==> src/rtl/drum_audio_sink_if.sv <==
// Sample stream from the drum solver plus the Avalon-MM master port to the audio codec.
// The master modport is the sink's view; slave is the solver/codec side.
interface drum_audio_sink_if;
  localparam int unsigned SAMPLE_W = 18;
  localparam int unsigned BUS_W    = 32;

  logic [SAMPLE_W-1:0] sample_in;
  logic                sample_valid;
  logic                sample_ready;
  logic [BUS_W-1:0]    bus_address;
  logic                bus_read;
  logic                bus_write;
  logic [BUS_W-1:0]    bus_writedata;
  logic [BUS_W-1:0]    bus_readdata;
  logic                bus_waitrequest;

  modport master (
    input  sample_in, sample_valid, bus_readdata, bus_waitrequest,
    output sample_ready, bus_address, bus_read, bus_write, bus_writedata
  );

  modport slave (
    output sample_in, sample_valid, bus_readdata, bus_waitrequest,
    input  sample_ready, bus_address, bus_read, bus_write, bus_writedata
  );
endinterface

==> src/rtl/drum_audio_sink.sv <==
// Buffers solver center-node samples in a FIFO and drains them to the audio codec:
// poll FIFOSPACE, then write the same left-justified word to LEFTDATA and RIGHTDATA.
module drum_audio_sink #(
  parameter int unsigned FIFO_DEPTH  = 8,
  parameter logic [31:0] AUDIO_BASE  = 32'h0000_3040,
  parameter int unsigned ATTEN_SHIFT = 0
) (
  input  logic               clk_50,
  input  logic               reset,
  drum_audio_sink_if.master  bus,
  output logic [5:0]         fifo_count,
  output logic [31:0]        samples_sent
);
  localparam int unsigned SAMPLE_W = 18;
  localparam int unsigned BUS_W    = 32;
  localparam int unsigned PAD_W    = BUS_W - SAMPLE_W;
  localparam int unsigned CNT_W    = 6;
  localparam int unsigned PTR_W    = $clog2(FIFO_DEPTH);
  localparam int unsigned SLOT_W   = 8;

  localparam logic [BUS_W-1:0] ADDR_SPACE = AUDIO_BASE + 32'd4;
  localparam logic [BUS_W-1:0] ADDR_LEFT  = AUDIO_BASE + 32'd8;
  localparam logic [BUS_W-1:0] ADDR_RIGHT = AUDIO_BASE + 32'd12;

  typedef enum logic [2:0] {IDLE, RD_SPACE, CHK, WR_L, WR_R} state_t;

  state_t state, state_next;

  logic [SAMPLE_W-1:0] mem [FIFO_DEPTH];
  logic [PTR_W-1:0]    wr_ptr, rd_ptr;
  logic [CNT_W-1:0]    count_q;
  logic                ready_q;
  logic [SLOT_W-1:0]   wsrc, wslc;
  logic [BUS_W-1:0]    addr_q, wdata_q, sent_q;
  logic                read_q, write_q;

  logic [SLOT_W-1:0]   wsrc_d, wslc_d;
  logic [BUS_W-1:0]    addr_d, wdata_d, sent_d;
  logic                read_d, write_d;

  logic                push_c, pop_c;
  logic [CNT_W-1:0]    count_next_c;
  logic signed [SAMPLE_W-1:0] head_c, shifted_c;
  logic [BUS_W-1:0]    packed_c;

  assign push_c       = bus.sample_valid && ready_q;
  assign count_next_c = count_q + CNT_W'(push_c) - CNT_W'(pop_c);

  // Attenuate with sign preserved, then left-justify 1.17 into the codec's 32-bit word.
  assign head_c    = mem[rd_ptr];
  assign shifted_c = head_c >>> ATTEN_SHIFT;
  assign packed_c  = {shifted_c, {PAD_W{1'b0}}};

  always_ff @(posedge clk_50) begin
    if (reset) begin
      state   <= IDLE;
      wr_ptr  <= '0;
      rd_ptr  <= '0;
      count_q <= '0;
      ready_q <= 1'b0;
      wsrc    <= '0;
      wslc    <= '0;
      addr_q  <= AUDIO_BASE;
      wdata_q <= '0;
      read_q  <= 1'b0;
      write_q <= 1'b0;
      sent_q  <= '0;
    end else begin
      state   <= state_next;
      if (push_c) wr_ptr <= wr_ptr + PTR_W'(1);
      if (pop_c)  rd_ptr <= rd_ptr + PTR_W'(1);
      count_q <= count_next_c;
      ready_q <= (count_next_c < CNT_W'(FIFO_DEPTH));
      wsrc    <= wsrc_d;
      wslc    <= wslc_d;
      addr_q  <= addr_d;
      wdata_q <= wdata_d;
      read_q  <= read_d;
      write_q <= write_d;
      sent_q  <= sent_d;
    end
  end

  // Sample storage carries no reset; validity is tracked by count_q.
  always_ff @(posedge clk_50) begin
    if (push_c) mem[wr_ptr] <= bus.sample_in;
  end

  always_comb begin
    state_next = state;
    wsrc_d     = wsrc;
    wslc_d     = wslc;
    addr_d     = addr_q;
    wdata_d    = wdata_q;
    read_d     = read_q;
    write_d    = write_q;
    sent_d     = sent_q;
    pop_c      = 1'b0;

    unique case (state)
      IDLE: begin
        if (count_q != '0) begin
          addr_d     = ADDR_SPACE;
          read_d     = 1'b1;
          state_next = RD_SPACE;
        end
      end
      RD_SPACE: begin
        if (!bus.bus_waitrequest) begin
          wsrc_d     = bus.bus_readdata[23:16];
          wslc_d     = bus.bus_readdata[31:24];
          read_d     = 1'b0;
          state_next = CHK;
        end
      end
      CHK: begin
        // No room in either codec channel: go back and poll again, sample stays queued.
        if (wsrc != '0 && wslc != '0) begin
          pop_c      = 1'b1;
          addr_d     = ADDR_LEFT;
          wdata_d    = packed_c;
          write_d    = 1'b1;
          state_next = WR_L;
        end else begin
          state_next = IDLE;
        end
      end
      WR_L: begin
        if (!bus.bus_waitrequest) begin
          addr_d     = ADDR_RIGHT;
          state_next = WR_R;
        end
      end
      WR_R: begin
        if (!bus.bus_waitrequest) begin
          write_d    = 1'b0;
          sent_d     = sent_q + 32'd1;
          state_next = IDLE;
        end
      end
      default: state_next = IDLE;
    endcase
  end

  assign bus.sample_ready  = ready_q;
  assign bus.bus_address   = addr_q;
  assign bus.bus_read      = read_q;
  assign bus.bus_write     = write_q;
  assign bus.bus_writedata = wdata_q;
  assign fifo_count        = count_q;
  assign samples_sent      = sent_q;
endmodule

==> src/flat_wrapper.sv <==
// flat-port wrapper written by rule: the top's interface ports become plain ports
module drum_audio_sink_flat 
#(
  parameter int unsigned FIFO_DEPTH  = 8,
  parameter logic [31:0] AUDIO_BASE  = 32'h0000_3040,
  parameter int unsigned ATTEN_SHIFT = 0
)
  (clk_50, reset, fifo_count, samples_sent, bus_sample_in, bus_sample_valid, bus_bus_readdata, bus_bus_waitrequest, bus_sample_ready, bus_bus_address, bus_bus_read, bus_bus_write, bus_bus_writedata);
  drum_audio_sink_if bus_i ();
  input  logic clk_50;
  input  logic reset;
  output logic [5:0] fifo_count;
  output logic [31:0] samples_sent;
  input wire logic [$bits(bus_i.sample_in)-1:0] bus_sample_in;
  input wire logic [$bits(bus_i.sample_valid)-1:0] bus_sample_valid;
  input wire logic [$bits(bus_i.bus_readdata)-1:0] bus_bus_readdata;
  input wire logic [$bits(bus_i.bus_waitrequest)-1:0] bus_bus_waitrequest;
  output wire logic [$bits(bus_i.sample_ready)-1:0] bus_sample_ready;
  output wire logic [$bits(bus_i.bus_address)-1:0] bus_bus_address;
  output wire logic [$bits(bus_i.bus_read)-1:0] bus_bus_read;
  output wire logic [$bits(bus_i.bus_write)-1:0] bus_bus_write;
  output wire logic [$bits(bus_i.bus_writedata)-1:0] bus_bus_writedata;
  assign bus_i.sample_in = bus_sample_in;
  assign bus_i.sample_valid = bus_sample_valid;
  assign bus_i.bus_readdata = bus_bus_readdata;
  assign bus_i.bus_waitrequest = bus_bus_waitrequest;
  assign bus_sample_ready = bus_i.sample_ready;
  assign bus_bus_address = bus_i.bus_address;
  assign bus_bus_read = bus_i.bus_read;
  assign bus_bus_write = bus_i.bus_write;
  assign bus_bus_writedata = bus_i.bus_writedata;
  drum_audio_sink #(.FIFO_DEPTH(FIFO_DEPTH), .AUDIO_BASE(AUDIO_BASE), .ATTEN_SHIFT(ATTEN_SHIFT)) u_core (.clk_50(clk_50), .reset(reset), .bus(bus_i), .fifo_count(fifo_count), .samples_sent(samples_sent));
endmodule
==> config.mk <==
export PLATFORM = ihp-sg13g2
export DESIGN_NAME = drum_audio_sink_flat
export DESIGN_NICKNAME = d
export VERILOG_FILES = /design/src/rtl/drum_audio_sink_if.sv /design/src/rtl/drum_audio_sink.sv /design/src/flat_wrapper.sv
export SDC_FILE = /design/constraint.sdc
export NUM_CORES = 1
export LEC_CHECK = 0
export BUFFER_PORTS_ARGS = -buffer_cell sg13g2_buf_2
export CAP_MARGIN = 20
export CORE_AREA = 20 20 222 225
export CTS_BUF_LIST = sg13g2_buf_4 sg13g2_buf_8 sg13g2_buf_16
export DETAILED_ROUTE_END_ITERATION = 8
export DIE_AREA = 0 0 242 245
export PLACE_DENSITY = 0.82
export SLEW_MARGIN = 15
export SYNTH_ARGS = -nofsm -noshare
export SYNTH_HDL_FRONTEND = slang
export SYNTH_SLANG_ARGS = --single-unit
==> constraint.sdc <==
create_clock -name clk_50 -period 1.65 [get_ports clk_50]
set_input_delay 0.0825 -clock clk_50 [delete_from_list [all_inputs] [get_ports clk_50]]
set_output_delay 0.0825 -clock clk_50 [all_outputs]
set_load 0.01 [all_outputs]
==> results.sh, run 1 <==
export IMPL_syn_cell_area_sq_mm=0.0201
export IMPL_whs_path_depth=2
export IMPL_dpl_worst_slack_ps=155
export IMPL_port_buffers=98
export IMPL_required_ps=1810
export IMPL_io_pins=159
export IMPL_path_class="reg2reg"
export IMPL_ys_flop_type="dfrbpq_1"
export IMPL_path_clk_slew_ps=20
export IMPL_synth_seq_cells=230
export IMPL_clk_latency_ps=290
export IMPL_yosys_top_cells_area="dfrbpq_1 (56%), mux2_1 (16%), mux4_1 (6.8%)"
export IMPL_maxSlewViolCount=0
export IMPL_cp_arrival_ps=1600
export IMPL_wl_metal2_microns=20500
export IMPL_slowest_delay_ps=240
export IMPL_cts_root_buf="buf_8"
export IMPL_timing_critical_path_mode_cell="buf_1"
export IMPL_ys_seq_area_share_pct=56.2
export IMPL_wl_metal3_microns=14300
export IMPL_die_w_microns=242
export IMPL_p_leak_nw=1160
export IMPL_irDropWorstVdd_mv=7.23
export IMPL_wl_per_cell_microns=27.3
export IMPL_tightest_slew_ps=402
export IMPL_grt_overflow=0
export IMPL_relSlewSlack_pct=84.0
export IMPL_postRouteAntennaNets=0
export IMPL_netlist_cell_type_count=33
export IMPL_gp_congestion=0.491
export IMPL_grt_max_degree=9
export IMPL_finalCriticalPeriod_ps=1440
export IMPL_core_area_sq_mm=0.0404
export IMPL_hold_path_class="in2reg"
export IMPL_wl_microns=35400
export IMPL_syn_inst=918
export IMPL_grt_usage_pct=7.82
export IMPL_drive_above_1_share_pct=13.1
export IMPL_cp_start_kind="flop"
export IMPL_yosysTopAreaCell="dfrbpq_1"
export IMPL_r2r_end="u_core.rd_ptr[0]"
export IMPL_cts_path_max_buffers=3
export IMPL_fmax_mhz=694
export IMPL_worstSetupEndpointType="flop"
export IMPL_cts_tree="built"
export IMPL_fin_crit_sh_pct=87.3
export IMPL_reg2reg_slack_ps=210
export IMPL_vias=7043
export IMPL_finalClockSkew_ps=10.1
export IMPL_dr_wl_metal4_microns=498
export IMPL_cts_buffers=38
export IMPL_r2r_cells=7
export IMPL_hold_viol_final=0
export IMPL_grt_pass1_vias=7567
export IMPL_fillers=1891
export IMPL_finalSetupViolCount=0
export IMPL_drt_iter0_drc=307
export IMPL_fin_ws_ps=209
export IMPL_drv_cap=0
export IMPL_htreeDepth=3
export IMPL_ys_warn_count=1
export IMPL_drc=0
export IMPL_synth_top_area_share_pct=56.2
export IMPL_avgSynthCellArea_sq_um=21.9
export IMPL_n_antenna_cell=0
export IMPL_critPathSlowestCell="nor4_1"
export IMPL_rows=53
export IMPL_power_density_mw_per_mm2=570
export IMPL_holdPathEnd="u_core.mem[1][4]"
export IMPL_drt_first_pass_iters=4
export IMPL_hpwl_microns=26000
export IMPL_grt_first_pass_wirelength_microns=54700
export IMPL_chipHeight_microns=245
export IMPL_r2r_start="u_core.wslc[3]"
export IMPL_clock_sink_count=230
export IMPL_antenna_found_initial=0
export IMPL_worstHoldStart="bus_sample_in[4]"
export IMPL_worst_path_max_fanout=8
export IMPL_fin_setup_tns_ps=0
export IMPL_start_util_pct=49.7
export IMPL_viasPerCell=5.43
export IMPL_dieArea_sq_mm=0.0593
export IMPL_rsz0062_at_grt="no"
export IMPL_crit_chain="nor4_1, a221oi_1, buf_1, and2_1, buf_1, xnor2_1, nor2_1"
export IMPL_area_growth_pct=22.1
export IMPL_tap_cells=0
export IMPL_status="finished, final reports clean"
export IMPL_nets=1348
export IMPL_fanout_violations=0
[synthesized netlist by cell type, types with 5 or more instances]
master	count
or4_1	6
buf_2	30
o21ai_1	8
and4_1	5
nand3_1	9
a21oi_1	27
nand2_1	59
nor3_2	8
buf_1	91
nor4_1	10
xnor2_1	13
nor2_1	89
nand4_1	11
dfrbpq_1	230
mux4_1	36
inv_1	14
buf_4	5
xor2_1	13
nor2b_1	19
nor3_1	29
and2_1	9
mux2_1	176
[placed cells by master (no fill, tap or decap), types with 16 or more instances in the layout]
master         instances
nor2b_1               19
buf_16                32
buf_2                107
a21oi_1               27
tiehi                233
nor3_1                29
nand2_1               59
dlygate4sd3_1         16
mux4_1                36
dfrbpq_1             230
nor2_1                89
buf_1                 59
tielo                 41
mux2_1               176
[layout make-up]
type,count,area [sq um],area share [%]
inverters,14,76.2,0.311
repair buffers,190,1780,7.25
flip-flops and latches,230,11300,46.0
clock buffers,41,1660,6.79
multi-input cells,546,7720,31.5
clock inverters,1,7.26,0.0296
tie cells,274,1990,8.12
[critical path: cells and delay by family (launching register included)]
kind | cells | cell delay, ps
xor gates and xnor gates | 1 | 120
AOI/OAI and AO/OA | 1 | 200
and+or+nand+nor | 3 | 470
buffers and inverters | 2 | 360
DFF | 1 | 170
[metrics by stage]
stage / std cells / power [mW] / cell area (sq um) / hold WS [ps] / util, %
finish: 1296 / 14.0 / 24500 / 46.5 / 60.7
global route: 1296 / 14.3 / 24500 / 18.8 / 60.7
CTS: 1296 / 14.0 / 24500 / 19.4 / 60.6
detailed placement: 1238 / 9.12 / 22500 / 256 / 55.8
global placement: 1238 / 9.08 / 22500 / 255 / 55.8
floorplan: 1190 / 8.94 / 22000 / 188 / -
[power by group]
group	internal [mW]	switching [mW]
registers	8.14	0.161
logic	0.448	0.352
clock network	3.21	1.64
[worst max path at each step]
| stage | from | endpoint | slack, ps | cells past startpoint |
|---|---|---|---|---|
| floorplan | u_core.bus.sample_ready | u_core.mem[3][10] | 450 | 7 |
| global placement | u_core.wsrc[3] | u_core.rd_ptr[0] | 160 | 7 |
| detailed placement | u_core.wsrc[3] | u_core.rd_ptr[0] | 160 | 7 |
| CTS | u_core.wsrc[3] | u_core.rd_ptr[0] | 130 | 7 |
| global route | u_core.wslc[7] | u_core.bus.bus_writedata[27] | 40 | 7 |
| finish | u_core.wslc[3] | u_core.rd_ptr[0] | 210 | 7 |
[kinds of logic (layout without fill, tap and decap cells)]
logic type | after synthesis | count (layout) | share of synthesized area [%]
and+or+nand+nor | 264 | 264 | 11.6
DFF | 230 | 230 | 56.2
buffers and inverters | 140 | 246 | 5.39
other | 2 | 274 | 0.0723
muxes | 212 | 212 | 22.8
xor gates and xnor gates | 26 | 26 | 1.88
AOI/OAI and AO/OA | 44 | 44 | 2.15
[sequential cells by signal, indices dropped and copies added, names as in the netlist]
| name | flops |
|---|---|
| u_core.samples_sent | 32 |
| u_core.bus.bus_write | 1 |
| u_core.mem | 144 |
| u_core.wsrc | 8 |
| u_core.bus.sample_ready | 1 |
| u_core.fifo_count | 6 |
| u_core.bus.bus_writedata | 18 |
| u_core.wr_ptr | 3 |
| u_core.bus.bus_address | 2 |
| u_core.rd_ptr | 3 |
| u_core.bus.bus_read | 1 |
| u_core.state | 3 |
| u_core.wslc | 8 |
[per-layer routing]
layer / vias up / track usage, % / share of wire, %
Metal2: 3111 / 20.5 / 58
Metal1: 3847 / - / -
Metal4: 2 / 0 / 1.4
Metal3: 83 / 11.6 / 41
Metal5: - / 0 / 0.040
[timing repair]
item                                   in CTS  in global routing
setup endpoints to repair                   0                  8
setup buffers                               0                  0
endpoints found under the hold margin      16                  0
hold buffers                               16                  0
gates resized for setup                     0                  2
Power figures use the tool's default switching activity.
==> run 2, diff against run 1 <==
--- a/config.mk
+++ b/config.mk
@@ -7,11 +7,11 @@
 export LEC_CHECK = 0
 export BUFFER_PORTS_ARGS = -buffer_cell sg13g2_buf_2
 export CAP_MARGIN = 20
-export CORE_AREA = 20 20 222 225
+export CORE_AREA = 20 20 218 221
 export CTS_BUF_LIST = sg13g2_buf_4 sg13g2_buf_8 sg13g2_buf_16
 export DETAILED_ROUTE_END_ITERATION = 8
-export DIE_AREA = 0 0 242 245
-export PLACE_DENSITY = 0.82
+export DIE_AREA = 0 0 238 241
+export PLACE_DENSITY = 0.87
 export SLEW_MARGIN = 15
 export SYNTH_ARGS = -nofsm -noshare
 export SYNTH_HDL_FRONTEND = slang
==> constraint.sdc (replaced) <==
create_clock -name clk_50 -period 1.32 [get_ports clk_50]
set_input_delay 0.198 -clock clk_50 [delete_from_list [all_inputs] [get_ports clk_50]]
set_output_delay 0.198 -clock clk_50 [all_outputs]
set_load 0.01 [all_outputs]
==> results.sh, run 2 (synthesized netlist as in run 1, its figures left out) <==
export IMPL_irDropWorstVdd_mv=8.88
export IMPL_io_pins=159
export IMPL_cp_start_kind="flop"
export IMPL_fmax_mhz=761
export IMPL_drc=0
export IMPL_stdcell_count=1322
export IMPL_cp_arrival_ps=1490
export IMPL_required_ps=1490
export IMPL_htreeDepth=3
export IMPL_fin_setup_tns_ps=0
export IMPL_grt_pass1_vias=7628
export IMPL_regMostFlops="u_core.mem"
export IMPL_worstHoldStart="bus_bus_readdata[26]"
export IMPL_cts_root_buf="buf_8"
export IMPL_holdWs_ps=88.0
export IMPL_wl_microns=35500
export IMPL_worst_path_max_fanout=7
export IMPL_dp_cells=1268
export IMPL_drt_first_pass_iters=4
export IMPL_power_density_mw_per_mm2=697
export IMPL_fillers=1755
export IMPL_hold_viol_final=0
export IMPL_grt_usage_pct=8.02
export IMPL_path_class="reg2reg"
export IMPL_cp_startpoint="u_core.samples_sent[11]"
export IMPL_worstSetupEndpointType="flop"
export IMPL_finalSetupViolCount=0
export IMPL_grt_first_pass_wirelength_microns=54000
export IMPL_grt_max_degree=9
export IMPL_tightest_slew_ps=319
export IMPL_hold_path_class="in2reg"
export IMPL_die_w_microns=238
export IMPL_rows=52
export IMPL_path_clk_slew_ps=30
export IMPL_maxSlewViolCount=0
export IMPL_p_leak_nw=1050
export IMPL_cts_tree="built"
export IMPL_cts_path_max_buffers=3
export IMPL_top_layer_used="Metal4"
export IMPL_whs_path_depth=3
export IMPL_hpwl_microns=27000
export IMPL_drt_iter0_drc=380
export IMPL_finalClockSkew_ps=6.28
export IMPL_clk_latency_ps=290
export IMPL_wl_metal2_microns=21200
export IMPL_nets=1374
export IMPL_wl_per_cell_microns=26.9
export IMPL_largest_reg_flops=144
export IMPL_drv_cap=0
export IMPL_dr_wl_metal4_microns=447
export IMPL_start_util_pct=51.6
export IMPL_fanout_violations=0
export IMPL_vias=7244
export IMPL_chipHeight_microns=241
export IMPL_antenna_found_initial=0
export IMPL_tap_cells=0
export IMPL_layout_common_cells="tiehi (233), dfrbpq_1 (229), mux2_1 (176)"
export IMPL_relSlewSlack_pct=87.3
export IMPL_n_antenna_cell=0
export IMPL_cts_buffers=38
export IMPL_dieArea_sq_mm=0.0574
export IMPL_postRouteAntennaNets=0
export IMPL_r2r_start="u_core.samples_sent[11]"
export IMPL_rsz0062_at_grt="yes"
export IMPL_drive_above_1_share_pct=16.3
export IMPL_core_area_sq_mm=0.0389
export IMPL_fin_crit_sh_pct=99.6
export IMPL_port_buffers=98
export IMPL_wl_metal3_microns=13900
export IMPL_finalCriticalPeriod_ps=1310
export IMPL_clock_sink_count=230
export IMPL_r2r_cells=7
export IMPL_viasPerCell=5.48
export IMPL_status="finished, final reports clean"
export IMPL_area_growth_pct=24.8
export IMPL_grt_overflow=0
export IMPL_final_common_cell="tiehi"
export IMPL_gp_congestion=0.541
[run 2: cell count changes in the layout (fill, tap and decap cells not counted), sizes merged]
| cell | before | now |
|---|---|---|
| dlygate4sd3 | 16 | 0 |
| buf | 215 | 257 |
[run 2: area by class of cell]
class | count | area, sq um | area share [%]
Clock buffer | 41 | 1660 | 6.64
Clock inverter | 1 | 7.26 | 0.0290
Sequential cell | 230 | 11300 | 45.0
Tie cell | 274 | 1990 | 7.94
Timing Repair Buffer | 216 | 2270 | 9.08
Inverter | 14 | 76.2 | 0.304
Multi-Input combinational cell | 546 | 7760 | 31.0
[run 2: critical path, cell delays in order, from the launching register on]
cell	delay, ps
dfrbpq_1	200
nand4_1	170
nor3_2	210
nand4_1	180
buf_4	140
buf_1	90
or4_1	160
nand2_1	40
[run 2: worst paths after layout]
kind,to,slack (ps)
worst max register to register,u_core.samples_sent[29],5
worst min-delay path,u_core.wslc[2],90
worst max-delay path,u_core.samples_sent[29],5
worst min register to register,u_core.wslc[5],300
[run 2: metrics by stage]
step / cell area (sq um) / power [mW] / util, % / setup WS, ps
2_1_floorplan: 22000 / 11.2 / - / 124
6_report: 25000 / 17.5 / 64.4 / 5.33
3_5_place_dp: 23100 / 11.4 / 59.5 / -89.6
4_1_cts: 24900 / 17.5 / 63.9 / 3.31
5_1_grt: 25000 / 17.9 / 64.4 / -130
3_3_place_gp: 23100 / 11.4 / 59.4 / -41.2
[run 2: routing by layer]
layer	GRT usage, %	vias to the layer above
Metal5	0	-
Metal4	0	0
Metal3	11.4	88
Metal2	21.9	3237
Metal1	-	3919
[run 2: power breakdown]
group | switching, mW | internal [mW]
Clock | 2.04 | 4.02
Sequential | 0.212 | 10.2
Combinational | 0.452 | 0.555
Total | 2.70 | 14.8
[run 2: timing repair]
action,CTS,global route
pin swaps,0,10
setup endpoints to repair,29,104
gates resized for setup,6,23
hold buffers,0,0
setup buffers,2,10
==> run 3, diff against run 2 <==
==> constraint.sdc (replaced) <==
create_clock -name clk_50 -period 1.17 [get_ports clk_50]
set_input_delay 0.1755 -clock clk_50 [delete_from_list [all_inputs] [get_ports clk_50]]
set_output_delay 0.1755 -clock clk_50 [all_outputs]
set_load 0.01 [all_outputs]
==> results.sh, run 3 (synthesized netlist as in run 1, its figures left out) <==
export IMPL_status="complete, but fails checks"
export IMPL_violations="setup timing"
export IMPL_drive_above_1_share_pct=23.8
export IMPL_hold_path_class="in2reg"
export IMPL_grt_usage_pct=8.71
export IMPL_clock_sink_count=230
export IMPL_start_util_pct=51.6
export IMPL_power_density_mw_per_mm2=758
export IMPL_fin_setup_tns_ps=-3700
export IMPL_sw_frac_of_total_pct=15.8
export IMPL_power_switching_mw=3.14
export IMPL_power_share_clock_pct=34.5
export IMPL_whs_path_depth=3
export IMPL_r2r_end="u_core.samples_sent[20]"
export IMPL_ctsHoldBuffers=0
export IMPL_tap_cells=0
export IMPL_required_ps=1350
export IMPL_r2r_start="u_core.samples_sent[2]"
export IMPL_fin_ws_ps=-170
export IMPL_vias=7676
export IMPL_gp_congestion=0.553
export IMPL_layout_common_cells="tiehi (233), dfrbpq_1 (217), mux2_1 (176)"
export IMPL_grt_overflow=0
export IMPL_wl_microns=38500
export IMPL_grt_first_pass_wirelength_microns=58800
export IMPL_final_common_cell="tiehi"
export IMPL_antenna_found_initial=0
export IMPL_drt_first_pass_iters=5
export IMPL_fillers=1600
export IMPL_cts_buffers=38
export IMPL_finalClockSkew_ps=7.94
export IMPL_rsz0062_at_grt="yes"
export IMPL_worstHoldStart="bus_bus_readdata[24]"
export IMPL_r2r_cells=8
export IMPL_finalSetupViolCount=42
export IMPL_drt_iter0_drc=425
export IMPL_tightest_slew_ps=284
export IMPL_holdPathEnd="u_core.wslc[0]"
export IMPL_dieArea_sq_mm=0.0574
export IMPL_cts_tree="built"
export IMPL_viasPerCell=5.57
export IMPL_cp_startpoint="u_core.samples_sent[2]"
export IMPL_cts_path_max_buffers=3
export IMPL_relSlewSlack_pct=88.7
export IMPL_clk_latency_ps=300
export IMPL_drv_cap=0
export IMPL_p_leak_nw=1010
export IMPL_path_class="reg2reg"
export IMPL_area_growth_pct=30.5
export IMPL_power_frac_comb_pct=6.4
export IMPL_fin_crit_sh_pct=115
export IMPL_drc=0
export IMPL_die_w_microns=238
export IMPL_grt_pass1_vias=8147
export IMPL_fmax_mhz=746
export IMPL_worstSetupEndpointType="flop"
export IMPL_regMostFlops="u_core.mem"
export IMPL_grt_max_degree=9
export IMPL_io_pins=159
export IMPL_cts_root_buf="buf_8"
export IMPL_core_area_sq_mm=0.0389
export IMPL_postRouteAntennaNets=0
export IMPL_finalCriticalPeriod_ps=1340
export IMPL_hpwl_microns=28000
export IMPL_reg2reg_slack_ps=-170
export IMPL_path_clk_slew_ps=30
export IMPL_worst_path_max_fanout=7
export IMPL_rows=52
export IMPL_irDropWorstVdd_mv=12.2
export IMPL_dpl_worst_slack_ps=-203
export IMPL_largest_reg_flops=144
export IMPL_pwr_share_seq_pct=59.1
export IMPL_hold_viol_final=0
export IMPL_cp_start_kind="flop"
export IMPL_cp_arrival_ps=1520
export IMPL_maxSlewViolCount=0
export IMPL_chipHeight_microns=241
export IMPL_wl_per_cell_microns=28.0
export IMPL_fanout_violations=0
export IMPL_p_int_mw=16.7
export IMPL_n_antenna_cell=0
export IMPL_htreeDepth=3
export IMPL_port_buffers=98
export IMPL_nets=1430
[run 3: how the worst max path moves through the flow]
| stage | slack (ps) | end | cells after the start |
|---|---|---|---|
| after floorplan | 0.5 | u_core.samples_sent[31] | 6 |
| after global placement | -170 | u_core.rd_ptr[0] | 8 |
| after detailed placement | -200 | u_core.bus.bus_writedata[22] | 8 |
| after CTS | -120 | u_core.samples_sent[16] | 6 |
| after global routing | -260 | u_core.samples_sent[14] | 7 |
| final | -170 | u_core.samples_sent[20] | 8 |
[run 3: power groups by stage]
stage	registers, mW	clock network, mW	logic (mW)
after floorplan	11.7	0	0.903
after global placement	11.8	0	1.08
after detailed placement	11.8	0	1.13
after CTS	11.7	6.90	1.18
after global routing	11.8	7.18	1.38
final	11.7	6.85	1.26
[run 3: what timing repair did]
item / 4_1_cts / 5_1_grt
setup endpoints to repair: 136 / 170
pin swaps: 29 / 18
setup buffers: 10 / 20
resized for setup: 90 / 48
[run 3: critical path, cell delays in order, from the launching register on]
cell and delay (ps):
dfrbpq_1 180, nand4_1 180, nor4_2 220, buf_1 130, nand4_1 100, buf_4 130
buf_8 80, or4_1 160, nand2_1 40
[run 3: stage by stage]
stage | util [%] | hold slack [ps] | cell area, sq um | cells | power (mW)
CTS | 66.1 | 45.9 | 25700 | 1360 | 19.8
global placement | 60.4 | 287 | 23500 | 1309 | 12.9
detailed placement | 60.4 | 298 | 23500 | 1309 | 12.9
floorplan | - | 277 | 22100 | 1190 | 12.6
global route | 67.4 | 39.6 | 26200 | 1378 | 20.3
finish | 67.4 | 65.6 | 26200 | 1378 | 19.9
[run 3: routing by layer]
layer | routed length, microns | GRT usage, %
Metal4 | 1080 | 0.0764
Metal3 | 14800 | 12.4
Metal5 | 0 | 0
Metal2 | 22600 | 23.7
[run 3: cell type report]
class / instances / area, sq um / share of cell area (%)
repair buffers: 272 / 3000 / 11.5
multi-input cells: 546 / 8160 / 31.2
tie cells: 274 / 1990 / 7.59
clock buffers: 41 / 1660 / 6.35
clock inverters: 1 / 7.26 / 0.0277
flip-flops and latches: 230 / 11300 / 43.1
inverters: 14 / 76.2 / 0.291
